### src/rtl/mem_sync_fifo_ctrl.sv
// FIFO controller over a single-port synchronous RAM.
// Shares the RAM port between pushes and prefetch reads.
module mem_sync_fifo_ctrl #(
    parameter int ADDR_W = 8,
    parameter int DATA_W = 16
) (
    input  logic              clk,
    input  logic              rst_n,
    input  logic              in_valid,
    input  logic [DATA_W-1:0] in_data,
    output logic              in_ready,
    output logic              out_valid,
    output logic [DATA_W-1:0] out_data,
    input  logic              out_ready,
    output logic [ADDR_W+1:0] count,
    output logic [ADDR_W-1:0] mem_address,
    output logic [DATA_W-1:0] mem_wd,
    output logic              mem_wen,
    input  logic [DATA_W-1:0] mem_rd
);

    localparam logic [ADDR_W:0] MEM_FULL = {1'b1, {ADDR_W{1'b0}}};

    logic [ADDR_W-1:0] wr_ptr_q, wr_ptr_d;
    logic [ADDR_W-1:0] rd_ptr_q, rd_ptr_d;
    logic [ADDR_W:0]   mem_cnt_q, mem_cnt_d;
    logic [1:0]        ob_cnt_q, ob_cnt_d;
    logic              rd_pend_q, rd_pend_d;
    logic [DATA_W-1:0] ob0_q, ob0_d;
    logic [DATA_W-1:0] ob1_q, ob1_d;

    logic       pop;
    logic       has_mem;
    logic       can_wr;
    logic       rd_ok;
    logic       urgent;
    logic       rd_grant;
    logic       wr_grant;
    logic [2:0] occ;

    // Port arbitration: a read wins only when the output stage would starve.
    always_comb begin
        pop      = out_valid && out_ready;
        occ      = {1'b0, ob_cnt_q} + {2'b00, rd_pend_q} - {2'b00, pop};
        has_mem  = mem_cnt_q != '0;
        can_wr   = mem_cnt_q != MEM_FULL;
        rd_ok    = has_mem && (occ <= 3'd1);
        urgent   = rd_ok && (occ == 3'd0);
        rd_grant = urgent || (rd_ok && !(in_valid && can_wr));
        in_ready = rst_n && can_wr && !urgent;
        wr_grant = in_valid && in_ready;
    end

    // Next-state for pointers, RAM occupancy and the two-entry output stage.
    always_comb begin
        wr_ptr_d  = wr_ptr_q;
        rd_ptr_d  = rd_ptr_q;
        mem_cnt_d = mem_cnt_q;
        ob_cnt_d  = ob_cnt_q;
        ob0_d     = ob0_q;
        ob1_d     = ob1_q;
        rd_pend_d = rd_grant;
        if (wr_grant) begin
            wr_ptr_d  = wr_ptr_q + 1'b1;
            mem_cnt_d = mem_cnt_q + 1'b1;
        end
        if (rd_grant) begin
            rd_ptr_d  = rd_ptr_q + 1'b1;
            mem_cnt_d = mem_cnt_q - 1'b1;
        end
        unique case (1'b1)
            (pop && rd_pend_q): begin
                if (ob_cnt_q == 2'd2) begin
                    ob0_d = ob1_q;
                    ob1_d = mem_rd;
                end else begin
                    ob0_d = mem_rd;
                end
            end
            (pop && !rd_pend_q): begin
                ob0_d    = ob1_q;
                ob_cnt_d = ob_cnt_q - 2'd1;
            end
            (!pop && rd_pend_q): begin
                if (ob_cnt_q == 2'd0) begin
                    ob0_d = mem_rd;
                end else begin
                    ob1_d = mem_rd;
                end
                ob_cnt_d = ob_cnt_q + 2'd1;
            end
            default: begin
            end
        endcase
    end

    // State registers; reset discards any in-flight read and held data.
    always_ff @(posedge clk or negedge rst_n) begin
        if (!rst_n) begin
            wr_ptr_q  <= '0;
            rd_ptr_q  <= '0;
            mem_cnt_q <= '0;
            ob_cnt_q  <= '0;
            rd_pend_q <= 1'b0;
            ob0_q     <= '0;
            ob1_q     <= '0;
        end else begin
            wr_ptr_q  <= wr_ptr_d;
            rd_ptr_q  <= rd_ptr_d;
            mem_cnt_q <= mem_cnt_d;
            ob_cnt_q  <= ob_cnt_d;
            rd_pend_q <= rd_pend_d;
            ob0_q     <= ob0_d;
            ob1_q     <= ob1_d;
        end
    end

    // Stream outputs, occupancy and RAM drive.
    always_comb begin
        out_valid   = ob_cnt_q != 2'd0;
        out_data    = ob0_q;
        count       = {1'b0, mem_cnt_q}
                    + {{(ADDR_W+1){1'b0}}, rd_pend_q}
                    + {{ADDR_W{1'b0}}, ob_cnt_q};
        mem_wen     = wr_grant;
        mem_address = wr_grant ? wr_ptr_q : rd_ptr_q;
        mem_wd      = in_data;
    end

endmodule

### config.mk
export PLATFORM = ihp-sg13g2
export DESIGN_NAME = mem_sync_fifo_ctrl
export DESIGN_NICKNAME = d
export VERILOG_FILES = /design/src/rtl/mem_sync_fifo_ctrl.sv
export SDC_FILE = /design/constraint.sdc
export NUM_CORES = 1
export LEC_CHECK = 0
export BUFFER_PORTS_ARGS = -buffer_cell sg13g2_buf_2
export CORE_ASPECT_RATIO = 0.9
export CORE_MARGIN = 20
export CORE_UTILIZATION = 35
export CTS_CLUSTER_SIZE = 6
export DETAILED_ROUTE_END_ITERATION = 6
export GPL_ROUTABILITY_DRIVEN = 0
export PLACE_DENSITY_LB_ADDON = 0.12
export REMOVE_ABC_BUFFERS = 1
export SLEW_MARGIN = 30
export SYNTH_ARGS = -nofsm -noshare
export SYNTH_HDL_FRONTEND = slang
export SYNTH_SLANG_ARGS = --single-unit
### constraint.sdc
create_clock -name clk -period 1.3 [get_ports clk]
set_input_delay 0.13 -clock clk [delete_from_list [all_inputs] [get_ports clk]]
set_output_delay 0.13 -clock clk [all_outputs]
set_load 0.02 [all_outputs]
==> impl_results.md, run 1 <==
* Grt total ovfl at 0
* Final hold violation count at 0
* Largest net degree at the start of global routing at 17
* CP max FO at 6
* Initial antenna violation count at 0
* Multi-input logic area at 0.002393 sq mm
* CTS Root Cell: buf_4
* Most used DFF post-synth: dfrbpq_1
* Cell area after layout at 0.007499 sq mm
* Post-route DRC violation count at 0
* Final #Nets at 482
* Crit. End Element: primary output
* Final worst path period share at 122.9%
* Unique cell type count in the Yosys netlist at 29
* CTS H-tree lvls at 4
* CTS max path bufs at 2
* DRT Metal2 WL at 5.844 mm
* Arrival time worst endpoint at 1.47 ns
* Core footprint at 0.01564 sq mm
* All-Layer GR Usage at 5.566%
* Syn avg cell area at 18.00 sq um
* Ratio of cells with drive above 1 in the final layout at 27.90%
* Final Setup Violations at 33
* Die area at 0.02786 sq mm
* Syn Inst Count at 313
* Leak Pwr at 567.6 nW
* Storage element area at 0.002947 sq mm
* Routed wire length on Metal3 at 5.093 mm
* # IOs at 89
* Routed WL per cell at 24.45 microns
* CP max stage delay at 0.19 ns
* IO Port Bufs at 56
* Peak VDD IR at 0.04007 V
* Max-fanout violation count at 1
* Sequential area share after synthesis at 52.17%
* Crit start category: flip-flop
* Placement Setup Slack at -0.03970 ns
* Hold Slack at 0.01920 ns
* Ant diodes at 0
* Fin cells at 448
* # fillers at 898
* #FFs+latches synth at 60
* Fmax at 0.6259 GHz
* Worst path slowest cell: dfrbpq_2
* Initial core utilization at 36.03%
* Layout Utilization at 47.96%
* Placed instance area at 0.006361 sq mm
* Number of buffers created by CTS at 17
* TNS Setup at -4.742 ns
* Clk sink count at 60
* Worst endpoint required time at 1.17 ns
* DP HPWL at 8.045 mm
* Final min period at 1.598 ns
* Clock Latency Late Sink at 0.33 ns
* Die Width at 173.7 microns
* Max Clock Skew at 0.004106 ns
* Power Dens Cells at 1269 mW/mm^2
* Placed cells at 396
* Design Power at 9.519 mW
* # Taps at 0
* RSZ-0062 raised after global routing: yes
* FP Rows at 31
* Post-Route WL at 10.95 mm
* Hold Path Class: input pin to flip-flop
* Final worst slack at -0.2978 ns
* Crit Path Class: flip-flop to primary output
* Vias in the first global route at 2,716
* Area growth, synth to finish at 33.11%
* Routed vias at 2,458
* Drt first-iter violations at 69
* 1st-pass router iterations at 4
* Metal4 routed wirelength at 15 microns
* CP cell instances: nor4_2 > a221oi_1 > a21oi_2 > buf_8 > buf_16 > buf_16 > mux2_1 > buf_2
* Crit-path most repeated cell: buf_16
* Mapped Area at 0.005634 sq mm
* Fin. max-slew vios at 0
* Failing checks: max-fanout violations, negative setup slack
* Vias per inst at 5.487
* Max-cap violations at 0
* Reg clk slew, reported paths at 0.03 ns
* CTS tree: done
* Bufs and invs on worst path at 4
* Status: complete, but fails checks
* Top delay family on crit path: buffers and inverters
* Worst slew margin at 90.78%
* Global-route wire length before repair at 17.54 mm
* Antenna Nets Post-Route at 0
* Slew @ Worst Pin at 0.2312 ns
* Yosys warns at 1
* Die height at 160.4 microns
## final cells by class
type | count | share of cell area, %
timing repair buffer | 150 | 22.67
inverter | 6 | 0.6049
clock buffer | 17 | 5.226
multi-input combinational | 211 | 31.91
clock inverter | 4 | 0.2903
sequential | 60 | 39.29
## cells in the mapped netlist (7+ instances only)
master | n | share of area [%]
a21oi_1 | 36 | 5.8
and2_1 | 7 | 1.1
buf_1 | 26 | 3.3
dfrbpq_1 | 60 | 52
mux2_1 | 24 | 7.7
nand2_1 | 21 | 2.7
nand3_1 | 10 | 1.6
nor2_1 | 25 | 3.2
nor2b_1 | 18 | 2.9
o21ai_1 | 9 | 1.4
xnor2_1 | 30 | 7.7
## power breakdown
part           switching [mW]  internal [mW]
Sequential              0.352           3.76
Clock                   0.532          0.933
Combinational            1.91           2.03
## registers in the layout, summed over array words and instances (netlist names)
| name | cells |
|---|---|
| wr_ptr_q | 8 |
| out_data | 16 |
| ob_cnt_q | 2 |
| ob1_q | 16 |
| mem_cnt_q | 9 |
| rd_pend_q | 1 |
| rd_ptr_q | 8 |
## cells in the final DEF (no fill, tap or decap), types with 2 or more instances in the layout
master         count
buf_2             66
dfrbpq_1          56
buf_1             52
a21oi_1           35
xnor2_1           30
buf_8             28
mux2_1            24
nor2_1            23
nor2b_1           18
dlygate4sd3_1     15
nand2_1           13
nand3_1           10
inv_1              9
o21ai_1            9
nand2_2            8
and2_1             7
xor2_1             6
nor4_2             4
nor3_1             4
dfrbpq_2           4
buf_16             4
a22oi_1            3
a221oi_1           2
a21oi_2            2
nand4_1            2
nor2_2             2
buf_4              2
## layer usage
metal	GRT usage (%)	part of all wire [%]	up-vias
Metal5	0	0	-
Metal4	0	0.14	0
Metal3	9.363	46	8
Metal2	13.34	53	1104
Metal1	-	-	1346
## path summary, 6_finish.rpt
kind                                           from  cells after the start                  endpoint  slack [ns]
max reg2reg                mem_cnt_q[5]$_DFFE_PN0P_                      9   rd_ptr_q[6]$_DFFE_PN0P_       -0.09
min                                       mem_rd[9]                      2      ob1_q[9]$_DFFE_PN0P_        0.02
max in group asynchronous                     rst_n                      4  mem_cnt_q[1]$_DFFE_PN0P_        0.53
min in group asynchronous                     rst_n                      2     ob1_q[15]$_DFFE_PN0P_        0.23
min reg2reg                 wr_ptr_q[7]$_DFFE_PN0P_                      1   wr_ptr_q[7]$_DFFE_PN0P_        0.28
max                        mem_cnt_q[1]$_DFFE_PN0P_                      8            mem_address[7]       -0.30
## worst reg2reg max path: stages, from the launching register on
cell,delay [ns]
dfrbpq_1,0.18
nor4_2,0.19
buf_1,0.12
nand2_2,0.05
and2_1,0.08
a221oi_1,0.16
buf_2,0.16
buf_8,0.10
nand4_1,0.12
xnor2_1,0.11
## kinds of logic after synthesis
family | Yosys count | synth area share [%]
and+or+nand+nor | 99 | 15.65
DFF | 60 | 52.17
AOI/OAI and AO/OA | 52 | 8.823
buffers and inverters | 42 | 6.345
xor gates and xnor gates | 36 | 9.276
muxes | 24 | 7.730
## repair_timing
action	in CTS	in global routing
setup buffers	19	10
setup endpoints to repair	27	54
hold buffers	8	7
resized for setup	37	21
hold endpoints to repair	8	8
pin swaps	10	14
(Power assumes the default switching activity.)
==> run 2: changes to the inputs <==
Settings changed: BUFFER_PORTS_ARGS -buffer_cell sg13g2_buf_2 to -buffer_cell sg13g2_buf_1.
==> impl_results.md, run 2 (synthesized netlist as in run 1, its figures left out) <==
* Initial antenna violation count at 0 (unchanged)
* All-Layer GR Usage at 5.262% (-0.30 points)
* Fmax at 0.6399 GHz (+2.2%)
* TNS Setup at -4.113 ns (+0.6286 ns)
* CP cell instances: buf_8 > a21o_1 > o21ai_1 > o21ai_1 > and4_2 > nand3_1 > xnor2_1 > buf_2
* Initial core utilization at 36.03% (unchanged)
* Worst endpoint required time at 1.17 ns (about the same)
* Crit-path most repeated cell: o21ai_1
* FP Rows at 31 (unchanged)
* Fin. max-slew vios at 0 (unchanged)
* Crit start category: flip-flop
* Core footprint at 0.01564 sq mm (unchanged)
* Final hold violation count at 0 (unchanged)
* Die Width at 173.7 microns (unchanged)
* CTS Root Cell: buf_4
* Die area at 0.02786 sq mm (unchanged)
* Leak Pwr at 568.2 nW (+0.11%)
* Worst hold stages at 2 (unchanged)
* Placed cells at 392 (-1.0%)
* Top delay family on crit path: simple AND/OR/NAND/NOR gates
* Worst slew margin at 90.48% (-0.30 points)
* Max Clock Skew at 0.007495 ns (+0.003389 ns)
* Final worst slack at -0.2627 ns (+0.03512 ns)
* Post-route DRC violation count at 0 (unchanged)
* DRT Metal2 WL at 5.591 mm (-4.3%)
* Crit. End Element: primary output
* CTS H-tree lvls at 4 (unchanged)
* Ant diodes at 0 (unchanged)
* Status: complete, but fails checks
* Drt first-iter violations at 99 (+43%)
* RSZ-0062 raised after global routing: yes
* # fillers at 931 (+3.7%)
* Clk sink count at 60 (unchanged)
* Max-fanout violation count at 1 (unchanged)
* Commonest non-fill, non-tap cell in the layout: buf_1
* Final #Nets at 477 (-1.0%)
* Number of buffers created by CTS at 17 (unchanged)
* Die height at 160.4 microns (unchanged)
* Failing checks: max-fanout violations, negative setup slack
* CTS tree: done
* Routed WL per cell at 23.59 microns (-3.5%)
* Routed wire length on Metal3 at 4.858 mm (-4.6%)
* Placement Setup Slack at -0.02091 ns (+0.01880 ns)
* CP max stage delay at 0.21 ns (+0.02 ns)
* Vias in the first global route at 2,612 (-3.8%)
* Final min period at 1.563 ns (-0.03512 ns)
* CTS max path bufs at 2 (unchanged)
* Hold Slack at 0.01853 ns (-0.0006706 ns)
* Multi-input logic area at 0.002380 sq mm (-0.53%)
* Worst R2R Start: mem_cnt_q[0]$_DFFE_PN0P_
* Reg clk slew, reported paths at 0.03 ns (about the same)
* IO Port Bufs at 56 (unchanged)
* Most frequent cells in the layout: 86 x buf_1, 55 x dfrbpq_1, 33 x a21oi_1, 30 x xnor2_1, 29 x buf_8
* Worst path slowest cell: and4_2
* Post-Route WL at 10.45 mm (-4.6%)
* Storage element area at 0.002948 sq mm (about the same)
* Global-route wire length before repair at 16.45 mm (-6.2%)
* Worst reg2reg path depth at 10 (+1)
* Slew @ Worst Pin at 0.2387 ns (+0.007448 ns)
* Routed vias at 2,419 (-1.6%)
* Metal4 routed wirelength at 0 microns (-100%)
* Area growth, synth to finish at 31.21%
* Arrival time worst endpoint at 1.43 ns (-0.04 ns)
* # Taps at 0 (unchanged)
* # IOs at 89 (unchanged)
* Peak VDD IR at 0.01135 V (-72%)
* Bufs and invs on worst path at 2 (-2)
* Final Setup Violations at 31 (-6.1%)
* FF-to-FF End: rd_ptr_q[3]$_DFFE_PN0P_
* Ratio of cells with drive above 1 in the final layout at 19.41% (-8.5 points)
* Final worst path period share at 120.2% (-2.7 points)
* Grt total ovfl at 0 (unchanged)
* Hold Crit Start: mem_rd[7]
* Design Power at 9.351 mW (-1.8%)
* Vias per inst at 5.460 (-0.48%)
* CP max FO at 4 (-2)
* Hold Path Class: input pin to flip-flop
* 1st-pass router iterations at 4 (unchanged)
* Power Dens Cells at 1265 mW/mm^2 (-0.35%)
* DP HPWL at 7.754 mm (-3.6%)
* Clock Latency Late Sink at 0.33 ns (about the same)
* Crit Path Class: flip-flop to primary output
* Fin cells at 443 (-1.1%)
* Hold Path End: ob1_q[7]$_DFFE_PN0P_
* Largest net degree at the start of global routing at 17 (unchanged)
* R2R Setup Slk at -0.07 ns (+0.02 ns)
* Antenna Nets Post-Route at 0 (unchanged)
* Max-cap violations at 0 (unchanged)
[run 2: worst max-delay path by stage]
| stage | from | endpoint | slack [ns] | depth (start not counted) |
|---|---|---|---|---|
| floorplan | mem_cnt_q[0]$_DFFE_PN0P_ | rd_ptr_q[7]$_DFFE_PN0P_ | -0.38 | 6 |
| global placement | mem_cnt_q[0]$_DFFE_PN0P_ | mem_address[6] | 0.03 | 8 |
| detailed placement | mem_cnt_q[0]$_DFFE_PN0P_ | mem_address[7] | -0.02 | 8 |
| CTS | mem_cnt_q[0]$_DFFE_PN0P_ | count[8] | -0.31 | 8 |
| global route | mem_cnt_q[0]$_DFFE_PN0P_ | count[8] | -0.37 | 8 |
| finish | mem_cnt_q[0]$_DFFE_PN0P_ | count[8] | -0.26 | 8 |
[run 2: per-layer routing]
metal / part of all wire (%) / global-route usage [%]
Metal5: 0 / 0
Metal2: 54 / 12.23
Metal3: 46 / 9.141
Metal4: 0 / 0
[run 2: stage by stage]
stage               instance area, sq um  util, %
detailed placement                  6296    40.26
global route                        7392    47.27
finish                              7392    47.27
floorplan                           5309        -
CTS                                 7087    45.32
global placement                    6296    40.26
[run 2: what timing repair did]
| action | CTS | global route |
|---|---|---|
| pin swaps | 10 | 12 |
| gates resized for setup | 35 | 27 |
| hold buffers | 5 | 8 |
| setup endpoints to repair | 18 | 39 |
| endpoints found under the hold margin | 5 | 8 |
| setup buffers | 12 | 8 |
[run 2: report_power, final]
part,total (mW),internal [mW],switching (mW)
clock,1.47,0.934,0.540
combinational,3.77,1.93,1.84
sequential,4.11,3.76,0.346
[run 2: final cells by class]
type,instances,area share [%]
Timing Repair Buffer,145,21.85
Sequential cell,60,39.89
Multi-Input combinational cell,211,32.20
Clock buffer,17,5.302
Clock inverter,4,0.2946
Inverter,6,0.4664
==> run 3: changes to the inputs <==
Settings changed: CORE_UTILIZATION 35 to 30.
==> impl_results.md, run 3 (synthesized netlist as in run 1, its figures left out) <==
* CP max stage delay at 0.20 ns (about the same)
* Post-CTS Hold Fix Bufs at 0 (-5)
* Failing checks: max-fanout violations, negative setup slack
* Ant diodes at 0 (unchanged)
* Slew @ Worst Pin at 0.2226 ns (-0.01609 ns)
* Worst path slowest cell: nor4_2
* Core footprint at 0.01796 sq mm (+15%)
* Largest net degree at the start of global routing at 17 (unchanged)
* Commonest non-fill, non-tap cell in the layout: buf_1
* Worst endpoint required time at 1.17 ns (about the same)
* Placement Setup Slack at -0.07794 ns (-0.05704 ns)
* Fin cells at 435 (-1.8%)
* Net Sw Frac at 28.30% (-0.88 points)
* Peak VDD IR at 0.03599 V (+220%)
* Drt first-iter violations at 82 (-17%)
* Final #Nets at 469 (-1.7%)
* All-Layer GR Usage at 5.077% (-0.19 points)
* Crit-path most repeated cell: buf_2
* Initial core utilization at 31.36% (-4.7 points)
* Ratio of cells with drive above 1 in the final layout at 22.76% (+3.3 points)
* Fin. max-slew vios at 0 (unchanged)
* Number of buffers created by CTS at 17 (unchanged)
* Vias in the first global route at 2,714 (+3.9%)
* Share of power burned in registers at 38.8% (-5.1 points)
* IO Port Bufs at 56 (unchanged)
* CP cell instances: nor4_2 > a221oi_1 > a21oi_2 > buf_2 > buf_8 > mux2_1 > buf_2
* Die height at 170.0 microns (+6.0%)
* Die area at 0.03136 sq mm (+13%)
* CTS H-tree lvls at 4 (unchanged)
* Max Clock Skew at 0.006875 ns (-0.0006202 ns)
* Power Dens Cells at 1386 mW/mm^2 (+9.6%)
* Fmax at 0.6503 GHz (+1.6%)
* Net Sw Power at 2.989 mW (+9.5%)
* CP max FO at 6 (+2)
* Clock power share at 24.1% (+8.3 points)
* CTS max path bufs at 2 (unchanged)
* Final min period at 1.538 ns (-0.02482 ns)
* Final worst slack at -0.2378 ns (+0.02482 ns)
* Cell area after layout at 0.007619 sq mm (+3.1%)
* Most frequent cells in the layout: 81 x buf_1, 58 x dfrbpq_1, 35 x buf_2, 34 x a21oi_1, 30 x xnor2_1
* Routed WL per cell at 25.46 microns (+7.9%)
* Post-route DRC violation count at 0 (unchanged)
* Clk sink count at 60 (unchanged)
* Final hold violation count at 0 (unchanged)
* RSZ-0062 raised after global routing: yes
* Final Setup Violations at 35 (+13%)
* Crit. End Element: primary output
* Max-cap violations at 0 (unchanged)
* Bufs and invs on worst path at 3 (+1)
* Die Width at 184.5 microns (+6.2%)
* Final worst path period share at 118.3% (-1.9 points)
* Crit start category: flip-flop
* Grt total ovfl at 0 (unchanged)
* # IOs at 89 (unchanged)
* Area growth, synth to finish at 35.23%
* Worst slew margin at 91.12% (+0.64 points)
* Combinational share of power at 37.1% (-3.2 points)
* Initial antenna violation count at 0 (unchanged)
* Int Pwr at 7.571 mW (+14%)
* Antenna Nets Post-Route at 0 (unchanged)
* DP HPWL at 8.143 mm (+5.0%)
* Top delay family on crit path: buffers and inverters
* 1st-pass router iterations at 4 (unchanged)
* FP Rows at 33 (+6.5%)
* Global-route wire length before repair at 17.52 mm (+6.5%)
* Status: complete, but fails checks
* Crit Path Class: flip-flop to primary output
* Hold Path Class: input pin to flip-flop
* Leak Pwr at 704.7 nW (+24%)
* Placed cells at 394 (+0.51%)
* Arrival time worst endpoint at 1.41 ns (-0.02 ns)
* Placed instance area at 0.006303 sq mm (+0.12%)
* Reg clk slew, reported paths at 0.03 ns (about the same)
* Max-fanout violation count at 1 (unchanged)
* CTS Root Cell: buf_8
* Routed vias at 2,465 (+1.9%)
* Post-Route WL at 11.07 mm (+6.0%)
* Vias per inst at 5.667 (+3.8%)
* Clock Latency Late Sink at 0.29 ns (-0.04 ns)
* # Taps at 0 (unchanged)
* CTS tree: done
run 3: worst paths after layout:
check	slack, ns	end	startpoint	cells after the start
max	-0.24	mem_address[6]	mem_cnt_q[0]$_DFFE_PN0P_	7
min in group asynchronous	0.22	wr_ptr_q[2]$_DFFE_PN0P_	rst_n	2
max in group asynchronous	0.44	mem_cnt_q[8]$_DFFE_PN0P_	rst_n	5
max reg2reg	-0.21	mem_cnt_q[8]$_DFFE_PN0P_	mem_cnt_q[0]$_DFFE_PN0P_	10
min	0.04	ob1_q[7]$_DFFE_PN0P_	mem_rd[7]	2
min reg2reg	0.28	wr_ptr_q[7]$_DFFE_PN0P_	wr_ptr_q[7]$_DFFE_PN0P_	1
run 3: area by class of cell:
cell class              instances  area (sq um)
clock buffers                  17         749.3
clock inverters                 4         21.77
fillers                      1100         10340
inverters                       6         45.36
multi-input cells             211          2408
flip-flops and latches         60          2943
repair buffers                137          1452
run 3: worst register-to-register path, stage by stage, from the launching register on:
cell and delay (ns):
dfrbpq_2 0.19, nor4_2 0.20, and2_2 0.16, a21oi_2 0.08, buf_2 0.10, buf_8 0.09
buf_16 0.08, nor4_2 0.12, buf_2 0.13, nand3_1 0.11, mux2_1 0.15
run 3: what timing repair did:
action | in CTS | in global routing
pin swaps | 15 | 13
endpoints found under the setup margin | 34 | 58
setup buffers | 33 | 8
resized for setup | 57 | 21
run 3: power groups by stage:
stage	Combinational, mW	Sequential, mW	Clock, mW
after detailed placement	3.39	4.12	0
final	3.91	4.10	2.55
after global placement	3.38	4.11	0
after CTS	3.85	4.11	2.59
after global routing	4.30	4.17	2.67
after floorplan	1.84	4.29	0
run 3: routing by layer:
layer,wire length (microns),track usage (%)
Metal2,5628,12.03
Metal3,5401,8.643
Metal4,43,0
Metal5,0,0
run 3: through the flow:
stage,TNS (ns),hold slack (ns),total power [mW],util (%)
after floorplan,-10.06,0.2270,6.136,-
after global placement,-0.5268,0.2605,7.495,35.09
after detailed placement,-0.9256,0.2605,7.502,35.09
after CTS,-5.509,0.02195,10.54,41.90
after global routing,-8.628,0.02533,11.14,42.41
final,-5.052,0.04417,10.56,42.41
